## config.mk

```make
export PLATFORM = ihp-sg13g2
export DESIGN_NAME = req_grant_arbiter
export DESIGN_NICKNAME = d
export VERILOG_FILES = /design/src/rtl/req_grant_arbiter.sv
export SDC_FILE = /design/constraint.sdc
export NUM_CORES = 1
export LEC_CHECK = 0
export BUFFER_PORTS_ARGS = -buffer_cell sg13g2_buf_4
export CAP_MARGIN = 20
export CORE_AREA = 20 20 83 86
export DETAILED_ROUTE_END_ITERATION = 10
export DIE_AREA = 0 0 103 106
export SKIP_CTS_REPAIR_TIMING = 1
export SLEW_MARGIN = 20
export SYNTH_ARGS = -nofsm -noshare
export SYNTH_HDL_FRONTEND = slang
export SYNTH_SLANG_ARGS = --single-unit
```

## constraint.sdc

```tcl
create_clock -name clk -period 2.9 [get_ports clk]
set_input_delay 0.29 -clock clk [delete_from_list [all_inputs] [get_ports clk]]
set_output_delay 0.29 -clock clk [all_outputs]
set_load 0.005 [all_outputs]
```

## src/rtl/req_grant_arbiter.sv

```systemverilog
// Registered N-way arbiter: highest-index or rotating priority, hold-while-requesting,
// forced handover when an owner reaches the hold limit and someone else is waiting.
module req_grant_arbiter #(
  parameter int unsigned N        = 4,
  parameter int unsigned IDX_W    = 2,
  parameter int unsigned MAX_HOLD = 8,
  parameter int unsigned RR       = 0
) (
  input  logic             clk,
  input  logic             rst_n,
  input  logic [N-1:0]     req,
  output logic [N-1:0]     grant,
  output logic [IDX_W-1:0] grant_idx,
  output logic             grant_valid,
  output logic             zero,
  output logic             preempt
);

  localparam int unsigned HOLD_W = (MAX_HOLD > 1) ? $clog2(MAX_HOLD) : 1;
  localparam logic [HOLD_W-1:0] HOLD_LAST = HOLD_W'(MAX_HOLD - 1);

  typedef enum logic {IDLE = 1'b0, BUSY = 1'b1} state_t;

  state_t            state;
  logic [HOLD_W-1:0] hold_cnt;
  logic [IDX_W-1:0]  last_idx;

  logic              owner_req;
  logic              expiry;
  logic [N-1:0]      sel_mask;
  logic              pick_found;
  logic [IDX_W-1:0]  pick_idx;

  // Winner selection; on expiry the current owner is masked out so a waiter can take over
  always_comb begin
    owner_req  = (state == BUSY) && req[grant_idx];
    expiry     = owner_req && (hold_cnt == HOLD_LAST);
    sel_mask   = owner_req ? (req & ~grant) : req;
    pick_found = 1'b0;
    pick_idx   = '0;
    if (RR == 0) begin
      // Ascending scan: the last set bit seen is the highest index
      for (int i = 0; i < int'(N); i++) begin
        if (sel_mask[i]) begin
          pick_found = 1'b1;
          pick_idx   = IDX_W'(i);
        end
      end
    end else begin
      // Downward scan with wrap, starting just below the previous winner
      for (int k = 0; k < int'(N); k++) begin
        if (!pick_found && sel_mask[(int'(last_idx) + 2 * int'(N) - 1 - k) % int'(N)]) begin
          pick_found = 1'b1;
          pick_idx   = IDX_W'((int'(last_idx) + 2 * int'(N) - 1 - k) % int'(N));
        end
      end
    end
  end

  // State, hold counter and registered grant outputs
  always_ff @(posedge clk or negedge rst_n) begin
    if (!rst_n) begin
      state       <= IDLE;
      hold_cnt    <= '0;
      last_idx    <= '0;
      grant       <= '0;
      grant_idx   <= '0;
      grant_valid <= 1'b0;
      zero        <= 1'b1;
      preempt     <= 1'b0;
    end else begin
      preempt <= 1'b0;
      case (state)
        IDLE: begin
          if (pick_found) begin
            state       <= BUSY;
            grant       <= N'(1) << pick_idx;
            grant_idx   <= pick_idx;
            grant_valid <= 1'b1;
            zero        <= 1'b0;
            last_idx    <= pick_idx;
            hold_cnt    <= '0;
          end
        end
        BUSY: begin
          if (owner_req && !expiry) begin
            hold_cnt <= hold_cnt + HOLD_W'(1);
          end else if (pick_found) begin
            // Release or expiry with a waiter: hand over without a dead cycle
            grant     <= N'(1) << pick_idx;
            grant_idx <= pick_idx;
            last_idx  <= pick_idx;
            hold_cnt  <= '0;
            preempt   <= expiry;
          end else if (expiry) begin
            // Nobody else waiting: owner keeps the resource, window restarts
            hold_cnt <= '0;
          end else begin
            state       <= IDLE;
            grant       <= '0;
            grant_idx   <= '0;
            grant_valid <= 1'b0;
            zero        <= 1'b1;
            hold_cnt    <= '0;
          end
        end
        default: state <= IDLE;
      endcase
    end
  end

endmodule

```

==> results of run 1 <==
-- how the worst max path moves through the flow --
stage / startpoint / to / slack, ns / cells past startpoint
6_report: grant_idx[1]$_DFFE_PN0P_ / grant[3]$_DFFE_PN0P_ / 1.22 / 7
5_1_grt: grant_idx[1]$_DFFE_PN0P_ / grant[3]$_DFFE_PN0P_ / 1.06 / 7
4_1_cts: grant_idx[1]$_DFFE_PN0P_ / grant[3]$_DFFE_PN0P_ / 1.22 / 7
3_5_place_dp: req[2] / grant[3]$_DFFE_PN0P_ / 1.17 / 8
3_3_place_gp: req[2] / grant[3]$_DFFE_PN0P_ / 1.24 / 8
2_1_floorplan: req[1] / grant_idx[0]$_DFFE_PN0P_ / 1.57 / 7
-- cell type report --
type | instances | share of cell area [%]
multi-input combinational | 52 | 37.3
inverter | 8 | 2.91
clock inverter | 1 | 0.364
clock buffer | 3 | 1.82
timing repair buffer | 17 | 15.0
sequential | 13 | 42.6
-- Yosys cell counts --
cell and n:
buf_8 1, nand2_1 8, a21o_2 1, and2_1 2, nand3b_1 3, buf_4 1
buf_2 1, mux2_2 1, a21oi_1 3, nand4_1 3, nor2b_1 1, and4_1 1
or2_1 1, inv_1 8, nand3_1 5, mux2_1 5, dfrbpq_1 13, xor2_1 2
buf_1 1, or3_1 1, a22oi_1 3, nor2_1 2, nor3_1 1, o21ai_1 9
-- flip-flops by register name, summed over array words and instances, names as in the netlist --
name,count
grant,4
hold_cnt,3
grant_idx,2
grant_valid,1
preempt,1
state,1
zero,1
-- per-layer routing --
| metal | wire length, µm | track usage, % |
|---|---|---|
| Metal2 | 1090 | 7.17 |
| Metal4 | 23 | 0 |
| Metal3 | 1150 | 5.50 |
| Metal5 | 0 | 0 |
-- cells by family (layout without fill, tap and decap cells) --
kind of cell           count (synthesis)  in the layout  synth area share [%]
flip-flops                            13             13                  49.3
buffers and inverters                 12             29                  7.58
AO/OA/AOI/OAI                         16             16                  12.1
multiplexers                           6              6                  8.57
XOR/XNOR                               2              2                  2.25
AND/OR/NAND/NOR                       28             28                  20.2
-- critical path: stages (launching register included) --
cell and delay [ns]:
dfrbpq_1 0.24, mux2_2 0.17, a22oi_1 0.20, o21ai_1 0.27, buf_1 0.17, nand4_1 0.17, a21o_2 0.22, mux2_1 0.15
-- cell usage in the layout, fill, tap and decap left out, types with 5 or more instances in the layout --
cell      count
o21ai_1       9
dfrbpq_1     13
mux2_1        5
buf_4        14
inv_1         9
nand3_1       5
nand2_1       8
-- power groups by stage --
stage / Sequential [mW] / Combinational, mW / Clock, mW
after detailed placement: 0.371 / 0.225 / 0
after global placement: 0.371 / 0.224 / 0
final: 0.364 / 0.225 / 0.0576
after floorplan: 0.360 / 0.150 / 0
after global routing: 0.370 / 0.248 / 0.0653
after CTS: 0.365 / 0.228 / 0.0602
-- metrics by stage --
stage / instance area [µm²] / hold WS, ns / power, mW / utilization [%]
after floorplan: 1290 / 0.269 / 0.510 / -
after global placement: 1460 / 0.290 / 0.595 / 38.8
after detailed placement: 1460 / 0.286 / 0.596 / 38.8
after CTS: 1500 / 0.308 / 0.653 / 39.6
after global routing: 1500 / 0.298 / 0.684 / 39.6
final: 1500 / 0.309 / 0.647 / 39.6
==> run summary, run 1 <==
Status: complete, no violations
Clock power share: 8.9%
Pre-CTS WS: 1.17 ns
Cell taking the most area after synthesis: dfrbpq_1
Clk pin slew, worst setup/hold paths: 0.07 ns
Clock Latency Late Sink: 0.17 ns
Initial Util: 34.2%
Final period utilization: 58.1%
Yosys warning count: 1
Number of synthesized register bits: 13
Critical path data required time: 2.96 ns
Netlist cell types: 24
RSZ-0062 raised after global routing: no
Total die area: 10,900 µm²
Synth top area share: 49.3%
R2R Setup Slk: 1.22 ns
Grt ovf: 0
Via count: 587
Max-cap violations: 0
Layout cell share with drive strength beyond 1: 20.2%
Crit end category: flop
Peak supply drop: 2350 µV
FF-to-FF Start: grant_idx[1]$_DFFE_PN0P_
# Taps: 0
Total global-route track usage: 3.11%
CTS Root Cell: buf_2
Post-synthesis sequential area ratio: 49.3%
Die H: 106 µm
Pin count of the biggest net entering global routing: 9
WL final: 2260 µm
Antenna viol nets, final: 0
Vias in the first global route: 603
Combinational Power Share: 34.8%
Area occupied by multi-input gates: 557 µm²
Skew final: 0.00357 ns
Worst-case clock buffer depth: 2
Avg WL per Cell: 24.1 µm
Worst r2r path cells: 7
Diode count: 0
Slew headroom: 87.1%
First-pass GRT wire length: 3640 µm
Vias per inst: 6.24
Critical path class: flop to flop
Startpoint Class: flop
Synth Instances: 77
Initial detailed-routing violation count: 59
IO buf count: 14
H-tree level count: 1
Measured slew at the worst slew-check pin: 0.324 ns
Area of the mapped netlist: 1290 µm²
Seq pwr share: 56.3%
RR Endpoint: grant[3]$_DFFE_PN0P_
Post-DP HPWL: 1810 µm
Die W: 103 µm
Final cell count without fillers: 94
Number of setup violations in the final report: 0
Syn avg cell area: 16.8 µm²
Total leakage power: 148 nW
Initial antenna violation count: 0
Clock net sink count: 13
TritonCTS clock tree: built
Setup TNS: 0 ns
CTS buffer count: 3
I/O pins: 15
1st-pass router iterations: 4
Post-route minimum period: 1.68 ns
# rows: 16
Area Growth Syn to Fin: 15.7%
Pwr/cell area: 433 nW/µm²
Sw Share: 26.6%
Fmax: 594 MHz
Arr. time, crit path: 1.74 ns
Worst-path fanout max: 8
Int Power: 0.475 mW
Synth top area cells: dfrbpq_1 (49%), mux2_1 (7.0%), o21ai_1 (6.3%)
Worst hold path class: input port to asynchronous set/reset pin
Post-synth net total: 83
Core ar.: 3770 µm²
FF+latch area: 637 µm²
Routability cong.: 0.509
Final-stage net count: 101
Max Slew Vio Count: 0
Net Sw Power: 0.172 mW
Residual DRC count: 0
Final Hold Vio Count: 0
Final worst slack: 1.22 ns
Placed instance count: 90
# fillers: 249
Max-fanout violation count: 0
Power figures use the tool's default switching activity.
==> inputs of run 2 (changes only) <==
Clock period 2.9 ns to 1.35 ns, I/O delays scaled along.
==> run 2 against run 1 <==
Against the previous run: the flow now finishes with violations (setup timing); cell count increased by 13%; first-iteration DRC count decreased by 19%; clock power increased by 120%; maximum frequency increased by 16%; non-clock buffer count increased by 12; worst hold slack got worse by 0.15 ns; power increased by 130%; sequential cell count unchanged; register-to-register slack got worse by 1.3 ns; largest power group unchanged; critical path type unchanged.
==> run summary, run 2 (synthesis gave the netlist of run 1 again) <==
Status: finished with violations
Failing checks: setup timing
Setup TNS: -0.555 ns
Biggest regs: grant (4), hold_cnt (3), grant_idx (2)
Initial Util: 34.2%
H-tree level count: 1
WL final: 2760 µm
Final Hold Vio Count: 0
FF-to-FF Start: grant_idx[1]$_DFFE_PN0P_
CTS buffer count: 3
Worst hold path class: input port to asynchronous set/reset pin
Max-fanout violation count: 0
Number of setup violations in the final report: 10
Post-DP HPWL: 1960 µm
Area after DPL: 1500 µm²
Peak supply drop: 4820 µV
# Taps: 0
Core ar.: 3770 µm²
Final hold slack: 0.157 ns
Critical path class: flop to flop
Routability cong.: 0.507
Final worst slack: -0.105 ns
Total die area: 10,900 µm²
Total leakage power: 143 nW
Final-stage net count: 113
Avg WL per Cell: 26.1 µm
Highest-count cells in the layout ignoring fill and taps: buf_4 (14), buf_1 (13), dfrbpq_1 (12)
Clock Latency Late Sink: 0.18 ns
Design area: 1610 µm²
Placed instance count: 95
Vias in the first global route: 628
RR Endpoint: grant_idx[1]$_DFFE_PN0P_
Arr. time, crit path: 1.52 ns
Area Growth Syn to Fin: 24.9%
Worst-path fanout max: 6
# fillers: 241
TritonCTS clock tree: built
Post-route minimum period: 1.46 ns
# rows: 16
Vias per inst: 5.99
End of the critical path: grant_idx[1]$_DFFE_PN0P_
Max-cap violations: 0
Commonest non-fill, non-tap cell in the layout: buf_4
First-pass GRT wire length: 4090 µm
Max reg flops: 4
Biggest register: grant
Measured slew at the worst slew-check pin: 0.230 ns
R2R Setup Slk: -0.11 ns
Initial detailed-routing violation count: 48
Critical path data required time: 1.42 ns
Grt ovf: 0
I/O pins: 15
Startpoint Class: flop
Fmax: 687 MHz
Final cell count without fillers: 106
Total global-route track usage: 3.42%
Crit end category: flop
Diode count: 0
IO buf count: 14
Die W: 103 µm
Slew headroom: 90.8%
Final period utilization: 108%
RSZ-0062 raised after global routing: yes
Antenna viol nets, final: 0
Via count: 635
Die H: 106 µm
Layout cell share with drive strength beyond 1: 27.4%
1st-pass router iterations: 4
Pwr/cell area: 907 nW/µm²
Residual DRC count: 0
Max Slew Vio Count: 0
Worst-case clock buffer depth: 2
CTS Root Cell: buf_2
Worst r2r path cells: 7
Initial antenna violation count: 0
Pin count of the biggest net entering global routing: 9
CP Launch Point: grant_idx[1]$_DFFE_PN0P_
Skew final: 0.0102 ns
Clk pin slew, worst setup/hold paths: 0.08 ns
Clock net sink count: 13
==> run 2: cell count changes in the layout (fill, tap and decap cells not counted), moves of 2 or more <==
cell and delta:
buf_1 +10, buf_2 +2, nand2_1 -2, nand2_2 +2
==> run 2: where the power goes <==
group / total, mW / switching, mW / internal, mW
combinational: 0.557 / 0.255 / 0.303
clock: 0.126 / 0.0793 / 0.0470
sequential: 0.779 / 0.0709 / 0.709
==> run 2: layout make-up <==
cell class,count,area [µm²],area share (%)
clock buffers,3,27.2,1.69
clock inverters,1,5.44,0.337
inverters,8,45.4,2.81
multi-input cells,52,581,36.0
flip-flops and latches,13,639,39.6
repair buffers,29,316,19.6
==> run 2: worst max-delay path: stages (launching register included) <==
cell      delay (ns)
dfrbpq_2        0.22
mux2_2          0.15
a22oi_1         0.15
o21ai_1         0.20
buf_1           0.12
nand4_1         0.15
a21o_2          0.21
mux2_1          0.15
==> run 2: how the worst min path moves through the flow <==
| stage | start | end | slack, ns | depth (start not counted) |
|---|---|---|---|---|
| 2_1_floorplan | rst_n | grant[0]$_DFFE_PN0P_ | 0.23 | 0 |
| 6_report | rst_n | grant[1]$_DFFE_PN0P_ | 0.16 | 1 |
| 5_1_grt | rst_n | grant[1]$_DFFE_PN0P_ | 0.13 | 1 |
| 4_1_cts | rst_n | grant[1]$_DFFE_PN0P_ | 0.15 | 1 |
| 3_5_place_dp | grant_valid$_DFFE_PN0P_ | grant_valid$_DFFE_PN0P_ | 0.29 | 2 |
| 3_3_place_gp | grant_valid$_DFFE_PN0P_ | grant_valid$_DFFE_PN0P_ | 0.28 | 2 |
==> run 2: metrics by stage <==
stage          utilization [%]  total power [mW]  setup WS [ns]
5_1_grt                   42.7              1.55         -0.171
4_1_cts                   40.6              1.43         -0.102
3_5_place_dp              39.7              1.30        -0.0694
3_3_place_gp              39.7              1.29         0.0346
6_report                  42.7              1.46         -0.105
2_1_floorplan                -              1.09         0.0552
==> run 2: layer usage <==
metal / GRT usage [%] / wire length, µm
Metal5: 0 / 0
Metal4: 0 / 64
Metal3: 5.73 / 1200
Metal2: 8.32 / 1500
==> inputs of run 3 (changes only) <==
Settings changed: ABC_AREA set to 1.
==> run 3 against run 2 <==
Against the previous run: the flow now finishes without violations; critical path depth up 6; sequential share of layout area down 1.6 points; worst setup slack gained 0.19 ns; global-route usage grew 0.26 points; clock power is 3% higher; synthesized area up 3.8%; sequential cell count did not move; synthesized cell count up 27%; largest cell class unchanged.
==> run summary, run 3 <==
Final worst slack: 0.0804 ns
Initial antenna violation count: 0
CP max-delay cell: dfrbpq_2
Core ar.: 3770 µm²
Yosys warning count: 1
Critical path data required time: 1.40 ns
Post-synthesis sequential area ratio: 47.5%
Placed instance count: 116
Skew final: 0.00736 ns
Pre-CTS WS: -0.0444 ns
Layout Utilization: 44.7%
Design area: 1690 µm²
Number of synthesized register bits: 13
Metal4 WL: 176 µm
Slew headroom: 90.8%
Arr. time, crit path: 1.32 ns
Area of the mapped netlist: 1340 µm²
Clock net sink count: 13
Max layer used: Metal4
Commonest non-fill, non-tap cell in the layout: nand3_1
Post-synthesis xor/xnor area fraction: 0%
Mux contribution to synthesized area: 0%
Highest-count cells in the layout ignoring fill and taps: nand3_1 (19), buf_4 (16), nand2_1 (15)
Critical-path cell list: inv_2, nand2_2, nand3_1, nand3_1, buf_2, nor2b_2, nor2b_2, nor2_2, nand3_1, buf_4, inv_2, nand2_2, o21ai_1
IO buf count: 14
Biggest register: grant
WL final: 2700 µm
WL Metal2: 1420 µm
Area after DPL: 1570 µm²
Die W: 103 µm
Delay-heaviest family, CP: simple AND/OR/NAND/NOR gates
Final Hold Vio Count: 0
Metal3 wire length: 1100 µm
Vias per inst: 5.79
Pin count of the biggest net entering global routing: 9
TritonCTS clock tree: built
H-tree level count: 1
Die H: 106 µm
Initial detailed-routing violation count: 71
1st-pass router iterations: 4
Commonest cells in the netlist: nand3_1 (19), nand2_1 (18), dfrbpq_1 (13), inv_1 (10)
Final hold slack: 0.148 ns
CTS buffer count: 3
Post-DP HPWL: 1990 µm
CTS Root Cell: buf_2
Measured slew at the worst slew-check pin: 0.231 ns
Total leakage power: 140 nW
Area Growth Syn to Fin: 25.7%
Max-fanout violation count: 0
Worst hold path class: input port to asynchronous set/reset pin
Synth top area share: 47.5%
Layout cell share with drive strength beyond 1: 31.0%
Antenna viol nets, final: 0
Cell taking the most area after synthesis: dfrbpq_1
Final cell count without fillers: 126
Biggest regs: grant (4), hold_cnt (3), grant_idx (2)
Residual DRC count: 0
Crit end category: flop
Setup TNS: 0 ns
Diode count: 0
Status: complete, no violations
Max reg flops: 4
Total die area: 10,900 µm²
Critical path class: flop to flop
Compound-Gate Fraction of Synth Area: 8.12%
Startpoint Class: flop
# fillers: 237
# rows: 16
Slowest stage delay, CP: 0.23 ns
Largest family of logic cells by synthesized area: simple AND/OR/NAND/NOR gates
Worst-case clock buffer depth: 2
Simple-Gate Fraction of Synth Area: 36.5%
Total power: 1.58 mW
Top_reg_cell synth: dfrbpq_1
Final period utilization: 94.0%
Most frequent cell after synthesis: nand3_1
Netlist cell types: 15
# Taps: 0
Initial Util: 35.5%
Worst-path fanout max: 4
Avg WL per Cell: 21.4 µm
Number of buffer and inverter stages on the critical path: 4
Post-route minimum period: 1.27 ns
Final-stage net count: 133
Max-cap violations: 0
CP most frequent cell: nand3_1
First-pass GRT wire length: 4330 µm
Syn avg cell area: 13.7 µm²
Clock Latency Late Sink: 0.18 ns
Clk pin slew, worst setup/hold paths: 0.08 ns
Vias in the first global route: 753
Via count: 729
Post-synth net total: 104
Fmax: 788 MHz
Max Slew Vio Count: 0
Synth Instances: 98
Number of setup violations in the final report: 0
Synth top area cells: dfrbpq_1 (47%), nand3_1 (13%), nand2_1 (9.7%)
Pwr/cell area: 936 nW/µm²
Peak supply drop: 4450 µV
Total global-route track usage: 3.68%
Routability cong.: 0.491
Grt ovf: 0
I/O pins: 15
run 3: changes by cell type after synthesis, sizes merged, moves of 3 or more:
| cell | before | now |
|---|---|---|
| mux2 | 6 | 0 |
| a22oi | 3 | 0 |
| nand3 | 5 | 19 |
| nor2 | 2 | 8 |
| nand3b | 3 | 0 |
| nand2 | 8 | 22 |
| inv | 8 | 14 |
| nor2b | 1 | 7 |
| nand4 | 3 | 0 |
run 3: report_power, final:
part | internal, mW | total (mW) | switching [mW]
combinational | 0.294 | 0.653 | 0.359
clock | 0.0471 | 0.130 | 0.0827
sequential | 0.719 | 0.794 | 0.0754
run 3: kinds of logic after synthesis:
group / Yosys count
and+or+nand+nor: 57
DFF: 13
AOI/OAI and AO/OA: 12
buffers and inverters: 16
run 3: metal layers:
| layer | GRT usage [%] | vias to the layer above |
|---|---|---|
| Metal1 | - | 385 |
| Metal2 | 10.3 | 319 |
| Metal3 | 5.20 | 25 |
| Metal4 | 0 | 0 |
| Metal5 | 0 | - |
run 3: worst paths after layout:
kind,from,depth (start not counted),end,slack [ns]
worst max-delay path,grant_idx[0]$_DFFE_PN0P_,13,hold_cnt[1]$_DFFE_PN0P_,0.08
worst min-delay path,rst_n,1,grant[3]$_DFFE_PN0P_,0.15
worst max register to register,grant_idx[0]$_DFFE_PN0P_,13,hold_cnt[1]$_DFFE_PN0P_,0.08
worst min register to register,grant_valid$_DFFE_PN0P_,2,grant_valid$_DFFE_PN0P_,0.31
max in group asynchronous,rst_n,2,preempt$_DFF_PN0_,0.90
min in group clk,req[2],5,grant[2]$_DFFE_PN0P_,0.24
run 3: area by class of cell:
class | count | area, µm² | area share (%)
multi-input combinational | 69 | 622 | 36.9
inverter | 14 | 83.5 | 4.95
clock inverter | 1 | 5.44 | 0.323
clock buffer | 3 | 27.2 | 1.61
sequential | 13 | 640 | 38.0
timing repair buffer | 26 | 307 | 18.2
